[config.mk]
export PLATFORM = asap7
export DESIGN_NAME = diff_sweep_ctrl
export DESIGN_NICKNAME = d
export VERILOG_FILES = /design/src/rtl/cmp_pkg.sv /design/src/rtl/addr_sweep_cnt.sv /design/src/rtl/diff_sweep_ctrl.sv
export SDC_FILE = /design/constraint.sdc
export NUM_CORES = 1
export LEC_CHECK = 0
export BUFFER_PORTS_ARGS = -buffer_cell BUFx4_ASAP7_75t_R
export CORE_MARGIN = 1.2
export CORE_UTILIZATION = 58
export CORNER = BC
export DETAILED_ROUTE_END_ITERATION = 8
export HOLD_SLACK_MARGIN = 10.0
export PLACE_DENSITY = 0.85
export RECOVER_POWER = 100
export SLEW_MARGIN = 40
export SYNTH_ARGS = -nofsm -noshare
export SYNTH_HDL_FRONTEND = slang
export SYNTH_HIERARCHICAL = 1
export SYNTH_MINIMUM_KEEP_SIZE = 0
export SYNTH_SLANG_ARGS = --single-unit
[constraint.sdc]
# times in ps, capacitances in fF
create_clock -name clk -period 340 [get_ports clk]
set_input_delay 68 -clock clk [delete_from_list [all_inputs] [get_ports clk]]
set_output_delay 68 -clock clk [all_outputs]
set_load 1 [all_outputs]
[src/rtl/cmp_pkg.sv]
// Shared types and default sizes for the three-memory frame diff sequencer.
package cmp_pkg;

   localparam int ADDR_W = 19;
   localparam int PIX_W  = 24;
   localparam int NPIX   = 307200;
   localparam int RD_LAT = 1;

   localparam logic MODE_LOAD = 1'b0;
   localparam logic MODE_CMP  = 1'b1;

   typedef enum logic [2:0] {
      IDLE,
      LOAD,
      CMP_RD,
      CMP_WR,
      FIN
   } state_t;

endpackage

[src/rtl/addr_sweep_cnt.sv]
// Shared frame address counter: clear, step, and terminal flag at NPIX-1.
module addr_sweep_cnt #(
   parameter int ADDR_W = 19,
   parameter int NPIX   = 307200
) (
   input  logic              clk,
   input  logic              rst,
   input  logic              clr,
   input  logic              inc,
   output logic [ADDR_W-1:0] addr,
   output logic              last
);

   localparam logic [ADDR_W-1:0] LAST_A = ADDR_W'(NPIX - 1);

   assign last = (addr == LAST_A);

   // Never steps past the last pixel, so the bus parks on NPIX-1.
   always_ff @(posedge clk or posedge rst) begin
      if (rst)
         addr <= '0;
      else if (clr)
         addr <= '0;
      else if (inc && !last)
         addr <= addr + ADDR_W'(1);
   end

endmodule

[src/rtl/diff_sweep_ctrl.sv]
// Sequencer for the frame comparator: loads mem1/mem2, sweeps mem3 diffs
// and counts differing pixels.
module diff_sweep_ctrl #(
   parameter int ADDR_W = cmp_pkg::ADDR_W,
   parameter int PIX_W  = cmp_pkg::PIX_W,
   parameter int NPIX   = cmp_pkg::NPIX,
   parameter int RD_LAT = cmp_pkg::RD_LAT
) (
   input  logic              clk,
   input  logic              rst,
   input  logic              start,
   input  logic              mode,
   input  logic              load_sel,
   input  logic              abort,
   input  logic              in_valid,
   input  logic [PIX_W-1:0]  in_data,
   output logic              in_ready,
   input  logic [PIX_W-1:0]  q1,
   input  logic [PIX_W-1:0]  q2,
   output logic [ADDR_W-1:0] address,
   output logic              wren1,
   output logic              wren2,
   output logic              wren3,
   output logic [PIX_W-1:0]  data1,
   output logic              busy,
   output logic              done,
   output logic              aborted,
   output logic [ADDR_W:0]   diff_count
);

   import cmp_pkg::*;

   localparam int CW   = ADDR_W + 1;
   localparam int PH_W = (RD_LAT > 1) ? $clog2(RD_LAT) : 1;
   localparam logic [PH_W-1:0] PH_LAST = PH_W'(RD_LAT - 1);
   localparam logic [CW-1:0]   CNT_MAX = CW'(NPIX);

   state_t          state;
   logic            sel;
   logic [PH_W-1:0] phase;
   logic            rdy_r;
   logic            w1_r;
   logic            w2_r;
   logic            w3_r;
   logic            kill;
   logic            clr;
   logic            inc;
   logic            last;
   logic            ld_wr;

   assign ld_wr = w1_r | w2_r;
   assign kill  = abort &
                  (state == LOAD || state == CMP_RD || state == CMP_WR);

   // Abort masks the in-flight write and the handshake in its own cycle.
   assign wren1    = w1_r & ~kill;
   assign wren2    = w2_r & ~kill;
   assign wren3    = w3_r & ~kill;
   assign in_ready = rdy_r & ~kill;
   assign busy     = (state != IDLE);

   assign clr = (state == IDLE) & start;
   assign inc = ~kill &
                (((state == LOAD) & ld_wr) | (state == CMP_WR));

   addr_sweep_cnt #(
      .ADDR_W (ADDR_W),
      .NPIX   (NPIX)
   ) u_cnt (
      .clk  (clk),
      .rst  (rst),
      .clr  (clr),
      .inc  (inc),
      .addr (address),
      .last (last)
   );

   always_ff @(posedge clk or posedge rst) begin
      if (rst) begin
         state      <= IDLE;
         sel        <= 1'b0;
         phase      <= '0;
         rdy_r      <= 1'b0;
         w1_r       <= 1'b0;
         w2_r       <= 1'b0;
         w3_r       <= 1'b0;
         data1      <= '0;
         done       <= 1'b0;
         aborted    <= 1'b0;
         diff_count <= '0;
      end else if (kill) begin
         state   <= FIN;
         rdy_r   <= 1'b0;
         w1_r    <= 1'b0;
         w2_r    <= 1'b0;
         w3_r    <= 1'b0;
         done    <= 1'b1;
         aborted <= 1'b1;
      end else begin
         done <= 1'b0;
         unique case (state)
            IDLE: begin
               if (start) begin
                  aborted <= 1'b0;
                  if (mode == MODE_LOAD) begin
                     sel   <= load_sel;
                     rdy_r <= 1'b1;
                     state <= LOAD;
                  end else begin
                     diff_count <= '0;
                     phase      <= '0;
                     state      <= CMP_RD;
                  end
               end
            end
            LOAD: begin
               if (ld_wr) begin
                  w1_r <= 1'b0;
                  w2_r <= 1'b0;
                  if (last) begin
                     rdy_r <= 1'b0;
                     done  <= 1'b1;
                     state <= FIN;
                  end else begin
                     rdy_r <= 1'b1;
                  end
               end else if (in_valid && rdy_r) begin
                  rdy_r <= 1'b0;
                  data1 <= in_data;
                  w1_r  <= ~sel;
                  w2_r  <= sel;
               end
            end
            CMP_RD: begin
               if (phase == PH_LAST) begin
                  w3_r  <= 1'b1;
                  state <= CMP_WR;
               end else begin
                  phase <= phase + PH_W'(1);
               end
            end
            CMP_WR: begin
               w3_r <= 1'b0;
               if (q1 != q2 && diff_count != CNT_MAX)
                  diff_count <= diff_count + CW'(1);
               if (last) begin
                  done  <= 1'b1;
                  state <= FIN;
               end else begin
                  phase <= '0;
                  state <= CMP_RD;
               end
            end
            FIN: begin
               state <= IDLE;
            end
            default: begin
               state <= IDLE;
            end
         endcase
      end
   end

endmodule

After elaboration in Yosys (flattened, before gate mapping)
Cells that the tools add are included.

Bits in registers: 74. Bits of input ports: 79. Output and inout bits: 70. Word-level logic and storage cells: 115.

Add/subtract/negate cells: 3. Equality and inequality tests: 16. Mux-type cells: 44. Bitwise operators: 14. Reductions and logical operators: 26.

Operators by type and width (count): $mux W20 (3); $pmux W20 S2 (1); $mux W19 (2); $mux W1 (26); $ne A24 B24 Y1 (1); $add A20 B1 Y20 const B (1); $ne A20 B19 Y1 const B (1); $add A19 B1 Y19 const B (1); $eq A19 B19 Y1 const B (1); $mux W3 (6); $reduce_and A4 Y1 (4); $reduce_bool A3 Y1 (5); $ne A3 B3 Y1 const B (4); $pmux W3 S4 (1); $reduce_and A5 Y1 (2); $reduce_bool A2 Y1 (5); $and A1 B1 Y1 (8); $eq A3 B2 Y1 const B (2); $ne A2 B2 Y1 const B (3); $pmux W1 S2 (3); $reduce_and A2 Y1 (3); $ne A4 B3 Y1 const B (1); $not A1 Y1 (4); $eq A3 B1 Y1 const B (1); 10 further kinds (14).

Longest topological paths before layout
Gate-level depths: netlist of the first run.

Word-level depth: 9. Mapped depth: 10. Mapped depth without buffers: 8.

Hierarchy
Netlist of the first run, hierarchy kept.

Modules (own cells, without submodules): diff_sweep_ctrl (times used 1, cells an instance 358, area each 48.231 um2, seq. area each 20.470 um2); addr_sweep_cnt (times used 1, cells an instance 121, area each 17.088 um2, seq. area each 7.203 um2).

Worst setup path before layout of the first run
OpenSTA, ideal clock, no wires.

Kind: in2reg. Start point: input abort. End point: register diff_count[6]. Setup time: 15.5 ps. Arrival: 240.9 ps. Data required time: 324.5 ps. Slack: 83.6 ps. Cell stages on the path: 8. Buffers on the path: 3. Cells stage by stage: BUFx2 -> OA211x2 -> BUFx3 -> AO21x1 -> OR3x1 -> BUFx3 -> OR5x1 -> AOI22x1.

Word-level cells in the longest chain between the ends: 3.

RTL lines: start, declared (RTL line diff_sweep_ctrl.sv:14) `input logic abort,`; $and A1 B1 Y1 (RTL line diff_sweep_ctrl.sv:52) `assign kill = abort &`; $not A1 Y1 (no line); $reduce_and A5 Y1 (no line); end signal, assigned (RTL line diff_sweep_ctrl.sv:145) `diff_count <= diff_count + CW'(1);`; end, declared (RTL line diff_sweep_ctrl.sv:28) `output logic [ADDR_W:0] diff_count`.

Every way passes these cells. A chain may end at the register's enable or synchronous reset.

Worst setup path in the final report of the first run
Start point: register state[1]. End point: register diff_count[3].

Word-level cells in the longest chain between the ends: 6. Elaborated cells between the ends (all ways): 14.

RTL lines: start, declared (RTL line diff_sweep_ctrl.sv:38) `state_t state;`; start signal, assigned (RTL line diff_sweep_ctrl.sv:80) `state <= IDLE;`; start signal, assigned (RTL line diff_sweep_ctrl.sv:92) `state <= FIN;`; start signal, assigned (RTL line diff_sweep_ctrl.sv:108) `state <= LOAD;`; $eq A3 B1 Y1 or $eq A3 B2 Y1 (tied branches) (RTL line diff_sweep_ctrl.sv:53) `(state == LOAD || state == CMP_RD || state == CMP_WR);`; $logic_or A1 B1 Y1 (2 in a row) (RTL line diff_sweep_ctrl.sv:53); $and A1 B1 Y1 (RTL line diff_sweep_ctrl.sv:52); $not A1 Y1 (no line); $reduce_and A5 Y1 (no line).

Several ways; a longest one is shown, not always the timed one.

==> results.json, run 1 <==
{
  "fmax_ghz": 3.32,
  "yosys_register_bits": 73,
  "ctsResizeCount": 0,
  "cts_tree": "done",
  "dieHeight_um": 13.0,
  "yosys-top-cells-area": "DFFASRHQNx1 (42%), OA21x2 (6.9%), XNOR2x2 (6.1%)",
  "routabilityCongestion": 0.569,
  "dieArea_um2": 169,
  "drive_gt1_share_pct": 39.8,
  "power_frac_seq_pct": 35.7,
  "reg2reg_from": "state[1]",
  "final_cell_mix": "BUFx4 (148), INVx1 (87), DFFASRHQNx1 (73), TIEHIx1 (73), OA21x2 (44)",
  "p_int_w": 0.000776,
  "hold_viol_final": 0,
  "power.share.clock_pct": 15.3,
  "switching_share_pct": 36.3,
  "pwr-share-comb_pct": 49.0,
  "cts_root_buf": "BUFx2",
  "synth_compound_area_share_pct": 17.2,
  "wl_m3_um": 688,
  "crit_family": "simple AND/OR/NAND/NOR gates",
  "gr-total-overflow": 0,
  "portBuffers": 148,
  "grt_setup_unrepaired": "no",
  "syn_avg_cell_area_um2": 0.136,
  "r2r_slack_ps": 39,
  "end_kind": "flop",
  "io_pins": 149,
  "critPathRequiredTime_ps": 375,
  "cts.reportedPaths.clkPinSlew_ps": 28,
  "drcViolationCount": 0,
  "synth_fa_ha_area_share_pct": 0,
  "synth_largest_area_cell": "DFFASRHQNx1",
  "slew_headroom_pct": 50.1,
  "final.fill_count": 547,
  "vias": 5292,
  "fin_crit_sh_pct": 88.6,
  "drt-initial-drc-count": 131,
  "powerDensity_nw_per_um2": 14300,
  "wl_m4_um": 226,
  "synthSimpleGateAreaFrac_pct": 25.4,
  "gr-usage-all-layers_pct": 10.6,
  "status": "finished, final reports clean",
  "total_power_w": 0.00122,
  "synth_comb_area_leader": "simple AND/OR/NAND/NOR gates",
  "clock_path_buffers": 2,
  "num-nets-final": 769,
  "cts_hold_buf": 0,
  "clock-skew-final_ps": 4.62,
  "area.growth.synth_to_final_pct": 30.8,
  "hpwl_mm": 1.14,
  "path_max_fanout": 35,
  "cap_violations": 0,
  "timing_worst_setup_path_type": "flop to flop",
  "crit_chain": "INVx1, AND3x4, AND5x1, AND4x1, BUFx2, OA31x2, AO21x1",
  "start_kind": "flop",
  "core_um2": 108,
  "ir_drop_mv": 8.86,
  "dr.pass1.iters": 6,
  "netSwitchingPower_w": 0.000443,
  "leakage_nw": 49.1,
  "fin_util_pct": 79.1,
  "synthDistinctLibCells": 38,
  "cts.sinks": 73,
  "tns_ps": 0,
  "setup_viol_count_final": 0,
  "yosys_warnings": 33,
  "timing.rr.end": "diff_count[3]",
  "cts_post_setup_buffers_inserted": 0,
  "antenna_cells": 0,
  "avgViaCountPerCell": 6.87,
  "grt_pass1_wl_mm": 2.32,
  "grt_pass1_vias": 4894,
  "final_common_cell": "BUFx4",
  "synth-xor-area-share_pct": 6.14,
  "die_x_um": 13.0,
  "rr_worst_depth": 7,
  "final_cell_area_um2": 85.5,
  "worstMarginPinSlew_ps": 160,
  "slew_viol_final": 0,
  "placed_cell_area_um2": 84.3,
  "fin_hold_ws_ps": 32.5,
  "min_period_ps": 301,
  "drt-m2-wl_um": 482,
  "std_cell_rows": 38,
  "wl_per_cell_um": 1.90,
  "cp.buffers_inverters": 2,
  "crit_path_top_delay_cell": "DFFASRHQNx1",
  "arrival_ps": 336,
  "hold_path_class": "input port to async pin",
  "clk_latency_ps": 49,
  "max_stage_delay_ps": 64,
  "grt_max_degree": 49,
  "postSynthCellCount": 479,
  "drt_wl_total_mm": 1.46,
  "ys_seq_area_share_pct": 42.4,
  "synth_top_area_share_pct": 42.4,
  "cts_buffers": 9,
  "htreeDepth": 3,
  "netlist_area_um2": 65.3,
  "start_util_pct": 60.5,
  "drtAntennaViolNets": 0
}
logic make-up after synthesis:
logic type      after synthesis
compound gates               97
xor+xnor                     25
buf+inv                     110
flops                        73
other cells                   2
simple gates                172
sequential cells by signal, summed over array words and instances, names as in the netlist:
register / flops
data1: 24
diff_count: 20
u_cnt/addr: 19
state: 3
aborted: 1
done: 1
rdy_r: 1
sel: 1
w1_r: 1
w2_r: 1
w3_r: 1
cells in the mapped netlist, drive strengths merged:
cell       number
AOI221          1
AO31            3
AO32           15
OA21           44
OR3            35
AND2           11
XNOR2          25
NOR2           16
DFFASRHQN      73
AO21           10
TIEHI           2
OR2             7
OA211           3
OAI22           2
NAND2          35
AOI211          1
BUF            23
OA31            2
OR5             9
NOR3            3
INV            87
OR4            15
AOI22           3
AND4            8
AND3           28
AND5            5
OAI21           8
AOI21           5
layout make-up:
class                   count  area (µm²)  area share, %
clock buffers              11        1.01           1.18
clock inverters             4       0.335          0.392
inverters                  87        3.81           4.45
multi-input cells         294        31.8           37.3
flip-flops and latches     73        27.7           32.4
well taps                  76        2.22           2.59
tie cells                  73        3.19           3.74
repair buffers            152        15.4           18.0
power groups by stage:
stage | sequential, W | combinational (W) | clock (W)
2_1_floorplan | 0.000422 | 0.000435 | 0
3_3_place_gp | 0.000442 | 0.000588 | 0
3_5_place_dp | 0.000444 | 0.000598 | 0
4_1_cts | 0.000435 | 0.000600 | 0.000188
6_report | 0.000435 | 0.000598 | 0.000186
5_1_grt | 0.000441 | 0.000623 | 0.000200
routing by layer:
metal,vias up,part of all wire (%),GRT usage [%]
M7,-,0,0
M5,0,4.2,3.78
M2,2796,33,23.4
M3,453,47,20.0
M4,71,15,5.41
M6,0,0,0
M1,1972,-,-
per-stage QoR:
step                std cells  setup WS [ps]
finish                    770           38.8
global route              770           32.8
CTS                       770           54.5
detailed placement        755           56.6
global placement          755           59.3
floorplan                 550           83.6
worst max path at each step:
stage	start	cells after the start	slack, ps	to
2_1_floorplan	abort	8	84	diff_count[6]
3_3_place_gp	abort	7	59	diff_count[11]
3_5_place_dp	abort	7	57	diff_count[11]
4_1_cts	state[1]	6	54	diff_count[7]
5_1_grt	state[1]	6	33	diff_count[7]
6_report	state[1]	7	39	diff_count[3]
Note: power is estimated with default switching activity, not from simulation.
==> run 2, diff against run 1 <==
Settings changed: CORE_UTILIZATION 58 to 48, PLACE_DENSITY 0.85 to 0.75.
Clock period 340 ps to 255 ps, I/O delays scaled along.
==> run 2 against run 1 <==
Against the previous run:
- clock skew decreased by 1.1 ps
- final area increased by 3.0%
- count of clock-buffer cells in the layout decreased by 1
- core utilization decreased by 12 points
- sequential share of layout area decreased by 0.94 points
- hold slack got worse by 12 ps
- first-iteration DRC count increased by 44%
==> results.json, run 2 (synthesis results as in run 1) <==
{
  "slew_viol_final": 0,
  "p_int_w": 0.00110,
  "core_um2": 132,
  "rr_worst_depth": 6,
  "fin_crit_sh_pct": 97.7,
  "final_cell_area_um2": 88.0,
  "dieArea_um2": 198,
  "grt_pass1_vias": 4937,
  "leakage_nw": 52.2,
  "fin_hold_ws_ps": 20.9,
  "area.growth.synth_to_final_pct": 34.8,
  "drive_gt1_share_pct": 42.1,
  "grt_max_degree": 55,
  "critPathRequiredTime_ps": 288,
  "ctsResizeCount": 0,
  "clk_latency_ps": 48,
  "hold_depth": 2,
  "grt_setup_unrepaired": "no",
  "hold_path_class": "input port to flop",
  "power.share.clock_pct": 16.9,
  "tns_ps": 0,
  "hold_viol_final": 0,
  "cts_buffers": 9,
  "fmax_ghz": 4.02,
  "regMostFlops": "data1",
  "largest_reg_flops": 24,
  "routabilityCongestion": 0.582,
  "portBuffers": 148,
  "antenna_cells": 0,
  "clock-skew-final_ps": 3.48,
  "cts.reportedPaths.clkPinSlew_ps": 19,
  "r2r_slack_ps": 6,
  "drt_wl_total_mm": 1.50,
  "reg2reg_from": "state[1]",
  "slew_headroom_pct": 43.2,
  "gr-usage-all-layers_pct": 9.30,
  "hpwl_mm": 1.18,
  "num-nets-final": 792,
  "final_common_cell": "BUFx4",
  "fin_util_pct": 66.9,
  "cts_tree": "done",
  "clock_path_buffers": 2,
  "drtAntennaViolNets": 0,
  "setup_viol_count_final": 0,
  "hold_start": "in_data[11]",
  "pwr-share-comb_pct": 50.2,
  "netSwitchingPower_w": 0.000607,
  "ir_drop_mv": 7.16,
  "cts_root_buf": "BUFx4",
  "die_x_um": 14.1,
  "dp_cells": 785,
  "placed_cell_area_um2": 86.7,
  "arrival_ps": 282,
  "wl_per_cell_um": 1.87,
  "switching_share_pct": 35.6,
  "dieHeight_um": 14.1,
  "end_kind": "flop",
  "drcViolationCount": 0,
  "final_cell_mix": "BUFx4 (157), INVx1 (86), DFFASRHQNx1 (73), TIEHIx1 (73), OA21x2 (44)",
  "grt_pass1_wl_mm": 2.40,
  "drt-initial-drc-count": 188,
  "htreeDepth": 3,
  "min_period_ps": 249,
  "start_kind": "flop",
  "status": "finished, final reports clean",
  "path_max_fanout": 48,
  "final_cells": 802,
  "worstMarginPinSlew_ps": 182,
  "vias": 5297,
  "timing_worst_setup_path_type": "flop to flop",
  "avgViaCountPerCell": 6.60,
  "io_pins": 149,
  "start_util_pct": 49.6,
  "dr.pass1.iters": 4,
  "powerDensity_nw_per_um2": 19400,
  "hold_end": "data1[11]",
  "std_cell_rows": 42,
  "cts.sinks": 73,
  "timing.rr.end": "data1[19]",
  "cap_violations": 0,
  "gr-total-overflow": 0,
  "power_frac_seq_pct": 32.9,
  "top_regs": "data1 (24), diff_count (20), u_cnt/addr (19)"
}
run 2: changes by cell type in the layout (fill, tap and decap cells not counted), sizes merged:
cell / change
BUF: +22
INV: +2
run 2: repair_timing:
action | CTS | global route
setup buffers | 0 | 1
setup endpoints to repair | 0 | 3
hold buffers | 0 | 0
run 2: worst max-delay path, cell delays in order, from the launching register on:
cell and delay, ps:
DFFASRHQNx1 56, INVx2 18, OR3x1 37, OR4x1 30
BUFx3 43, NAND2x1 20, OA21x2 18
run 2: worst max-delay path by stage:
stage,startpoint,endpoint
6_report,state[1],data1[19]
5_1_grt,state[1],data1[11]
4_1_cts,state[2],wren1
3_5_place_dp,q1[0],diff_count[19]
3_3_place_gp,q1[0],diff_count[3]
2_1_floorplan,abort,diff_count[6]
run 2: power groups by stage:
stage          registers, W  clock network, W  logic [W]
5_1_grt            0.000567          0.000303   0.000897
3_3_place_gp       0.000572                 0   0.000853
3_5_place_dp       0.000574                 0   0.000864
4_1_cts            0.000564          0.000292   0.000866
2_1_floorplan      0.000562                 0   0.000580
6_report           0.000561          0.000288   0.000857
run 2: through the flow:
| step | power, W | setup slack (ps) |
|---|---|---|
| after global routing | 0.00177 | 1.02 |
| after CTS | 0.00172 | 3.90 |
| final | 0.00171 | 5.95 |
| after global placement | 0.00142 | 14.8 |
| after detailed placement | 0.00144 | 12.5 |
| after floorplan | 0.00114 | 15.6 |
run 2: metal layers:
layer  track usage [%]  wire (µm)
M7                   0          0
M6                   0          0
M5                2.91         53
M4                4.29        199
M3                17.4        695
M2                21.3        551
run 2: final cells by class:
type	instances	area [µm²]
Sequential cell	73	27.7
Tap cell	84	2.45
Multi-Input combinational cell	294	31.9
Inverter	87	3.82
Tie cell	73	3.19
Clock buffer	10	1.15
Clock inverter	6	0.496
Fill cell	719	43.6
Timing Repair Buffer	175	17.4
==> run 3, diff against run 2 <==
==> constraint.sdc (replaced) <==
# times in ps, capacitances in fF
create_clock -name clk -period 255 [get_ports clk]
set_input_delay 38.25 -clock clk [delete_from_list [all_inputs] [get_ports clk]]
set_output_delay 38.25 -clock clk [all_outputs]
set_load 1 [all_outputs]
==> run 3 against run 2 <==
Against the previous run:
- sequential share of layout area down 0.78 points
- worst setup slack better by 5.3 ps
- routed wire length up 1.3%
- via count up 2.1%
- cell count up 3.5%
- critical endpoint is now data1[7]
==> results.json, run 3 (synthesis results as in run 1) <==
{
  "clock-skew-final_ps": 2.99,
  "slew_headroom_pct": 43.0,
  "worstMarginPinSlew_ps": 183,
  "p_int_w": 0.00116,
  "regMostFlops": "data1",
  "leakage_nw": 53.6,
  "cts.sinks": 73,
  "arrival_ps": 277,
  "fmax_ghz": 4.10,
  "grtUsagem4_pct": 4.35,
  "power.share.clock_pct": 18.6,
  "drt_wl_total_mm": 1.52,
  "grt_busiest_layer": "M2",
  "hpwl_mm": 1.20,
  "cts_root_buf": "BUFx4",
  "multi_input_area_um2": 31.8,
  "grt_setup_unrepaired": "no",
  "top_regs": "data1 (24), diff_count (20), u_cnt/addr (19)",
  "final_cell_mix": "BUFx4 (157), INVx1 (86), DFFASRHQNx1 (73), TIEHIx1 (73), OA21x2 (44)",
  "vias": 5407,
  "grt_pass1_vias": 5054,
  "grt_pass1_wl_mm": 2.45,
  "setup_slack_ps": 11.3,
  "io_pins": 149,
  "power_frac_seq_pct": 31.8,
  "final.fill_count": 718,
  "hold_path_class": "input port to flop",
  "cap_violations": 0,
  "final_common_cell": "BUFx4",
  "area.growth.synth_to_final_pct": 38.2,
  "num-nets-final": 820,
  "end_kind": "flop",
  "path_max_fanout": 48,
  "fin_crit_sh_pct": 95.6,
  "start_kind": "flop",
  "gr-usage-all-layers_pct": 9.51,
  "final_cell_area_um2": 90.3,
  "dr.pass1.iters": 4,
  "critPathRequiredTime_ps": 289,
  "htreeDepth": 3,
  "timing_worst_setup_path_type": "flop to flop",
  "dieArea_um2": 198,
  "placed_cell_area_um2": 86.6,
  "portBuffers": 148,
  "cts_tree": "done",
  "largest_reg_flops": 24,
  "die_x_um": 14.1,
  "tns_ps": 0,
  "pwr-share-comb_pct": 49.6,
  "setup_viol_count_final": 0,
  "grt_use_m2_pct": 21.0,
  "cts_buffers": 9,
  "min_period_ps": 244,
  "hold_viol_final": 0,
  "drive_gt1_share_pct": 44.1,
  "switching_share_pct": 34.1,
  "status": "finished, final reports clean",
  "gr-total-overflow": 0,
  "powerDensity_nw_per_um2": 19600,
  "std_cell_rows": 42,
  "drcViolationCount": 0,
  "clock_path_buffers": 2,
  "area.sequential_um2": 27.7,
  "slew_viol_final": 0,
  "dpl_worst_slack_ps": 10.9,
  "fin_hold_ws_ps": 20.1,
  "drtAntennaViolNets": 0,
  "clk_latency_ps": 47,
  "grtUsagem3_pct": 18.3,
  "avgViaCountPerCell": 6.51,
  "antenna_cells": 0,
  "ctsResizeCount": 0,
  "core_um2": 132,
  "cts.reportedPaths.clkPinSlew_ps": 17,
  "netSwitchingPower_w": 0.000603,
  "routabilityCongestion": 0.580,
  "start_util_pct": 49.6,
  "drt-initial-drc-count": 135,
  "wl_per_cell_um": 1.83,
  "ir_drop_mv": 6.07,
  "dieHeight_um": 14.1,
  "grt_max_degree": 55
}
-- run 3: cell type report --
type                    instances  share of cell area [%]
tie cells                      73                    3.54
flip-flops and latches         73                    30.7
clock buffers                  13                    1.87
repair buffers                203                    21.5
inverters                      87                    4.23
multi-input cells             294                    35.3
well taps                      84                    2.71
clock inverters                 3                   0.258
-- run 3: what timing repair did --
item	CTS	global route
endpoints found under the setup margin	0	2
endpoints found under the hold margin	25	0
setup buffers	0	3
hold buffers	25	0
-- run 3: power groups by stage --
stage / Clock, W / Combinational, W / Sequential (W)
final: 0.000329 / 0.000876 / 0.000561
after global routing: 0.000347 / 0.000916 / 0.000568
after CTS: 0.000335 / 0.000870 / 0.000565
after detailed placement: 0 / 0.000859 / 0.000575
after global placement: 0 / 0.000849 / 0.000573
after floorplan: 0 / 0.000580 / 0.000562
-- run 3: path summary, 6_finish.rpt --
path	start	endpoint	slack, ps	cells after the start
worst max-delay path	state[0]	data1[7]	11	6
worst min-delay path	abort	w3_r	20	3
worst max register to register	state[0]	data1[7]	11	6
worst min register to register	rdy_r	rdy_r	39	1
max in group asynchronous	rst	diff_count[16]	172	3
min in group asynchronous	rst	u_cnt/addr[8]	22	2
-- run 3: layer usage --
metal | share of wire, % | up-vias | wire length, µm
M1 | - | 2075 | -
M2 | 36 | 2899 | 550
M3 | 47 | 373 | 713
M4 | 13 | 60 | 203
M5 | 3.5 | 0 | 53
M6 | 0 | 0 | 0
M7 | 0 | - | 0
-- run 3: critical path, stage by stage, from the launching register on --
cell         delay [ps]
DFFASRHQNx1          53
BUFx2                21
OR3x1                32
OR4x1                29
BUFx3                44
NAND2x1              20
OA21x2               18
-- run 3: metrics by stage --
stage               utilization, %  instances  total power (W)
floorplan                        -        550          0.00114
global placement              65.8        786          0.00142
detailed placement            65.8        786          0.00143
CTS                           68.6        827          0.00177
global route                  68.6        830          0.00183
finish                        68.6        830          0.00177
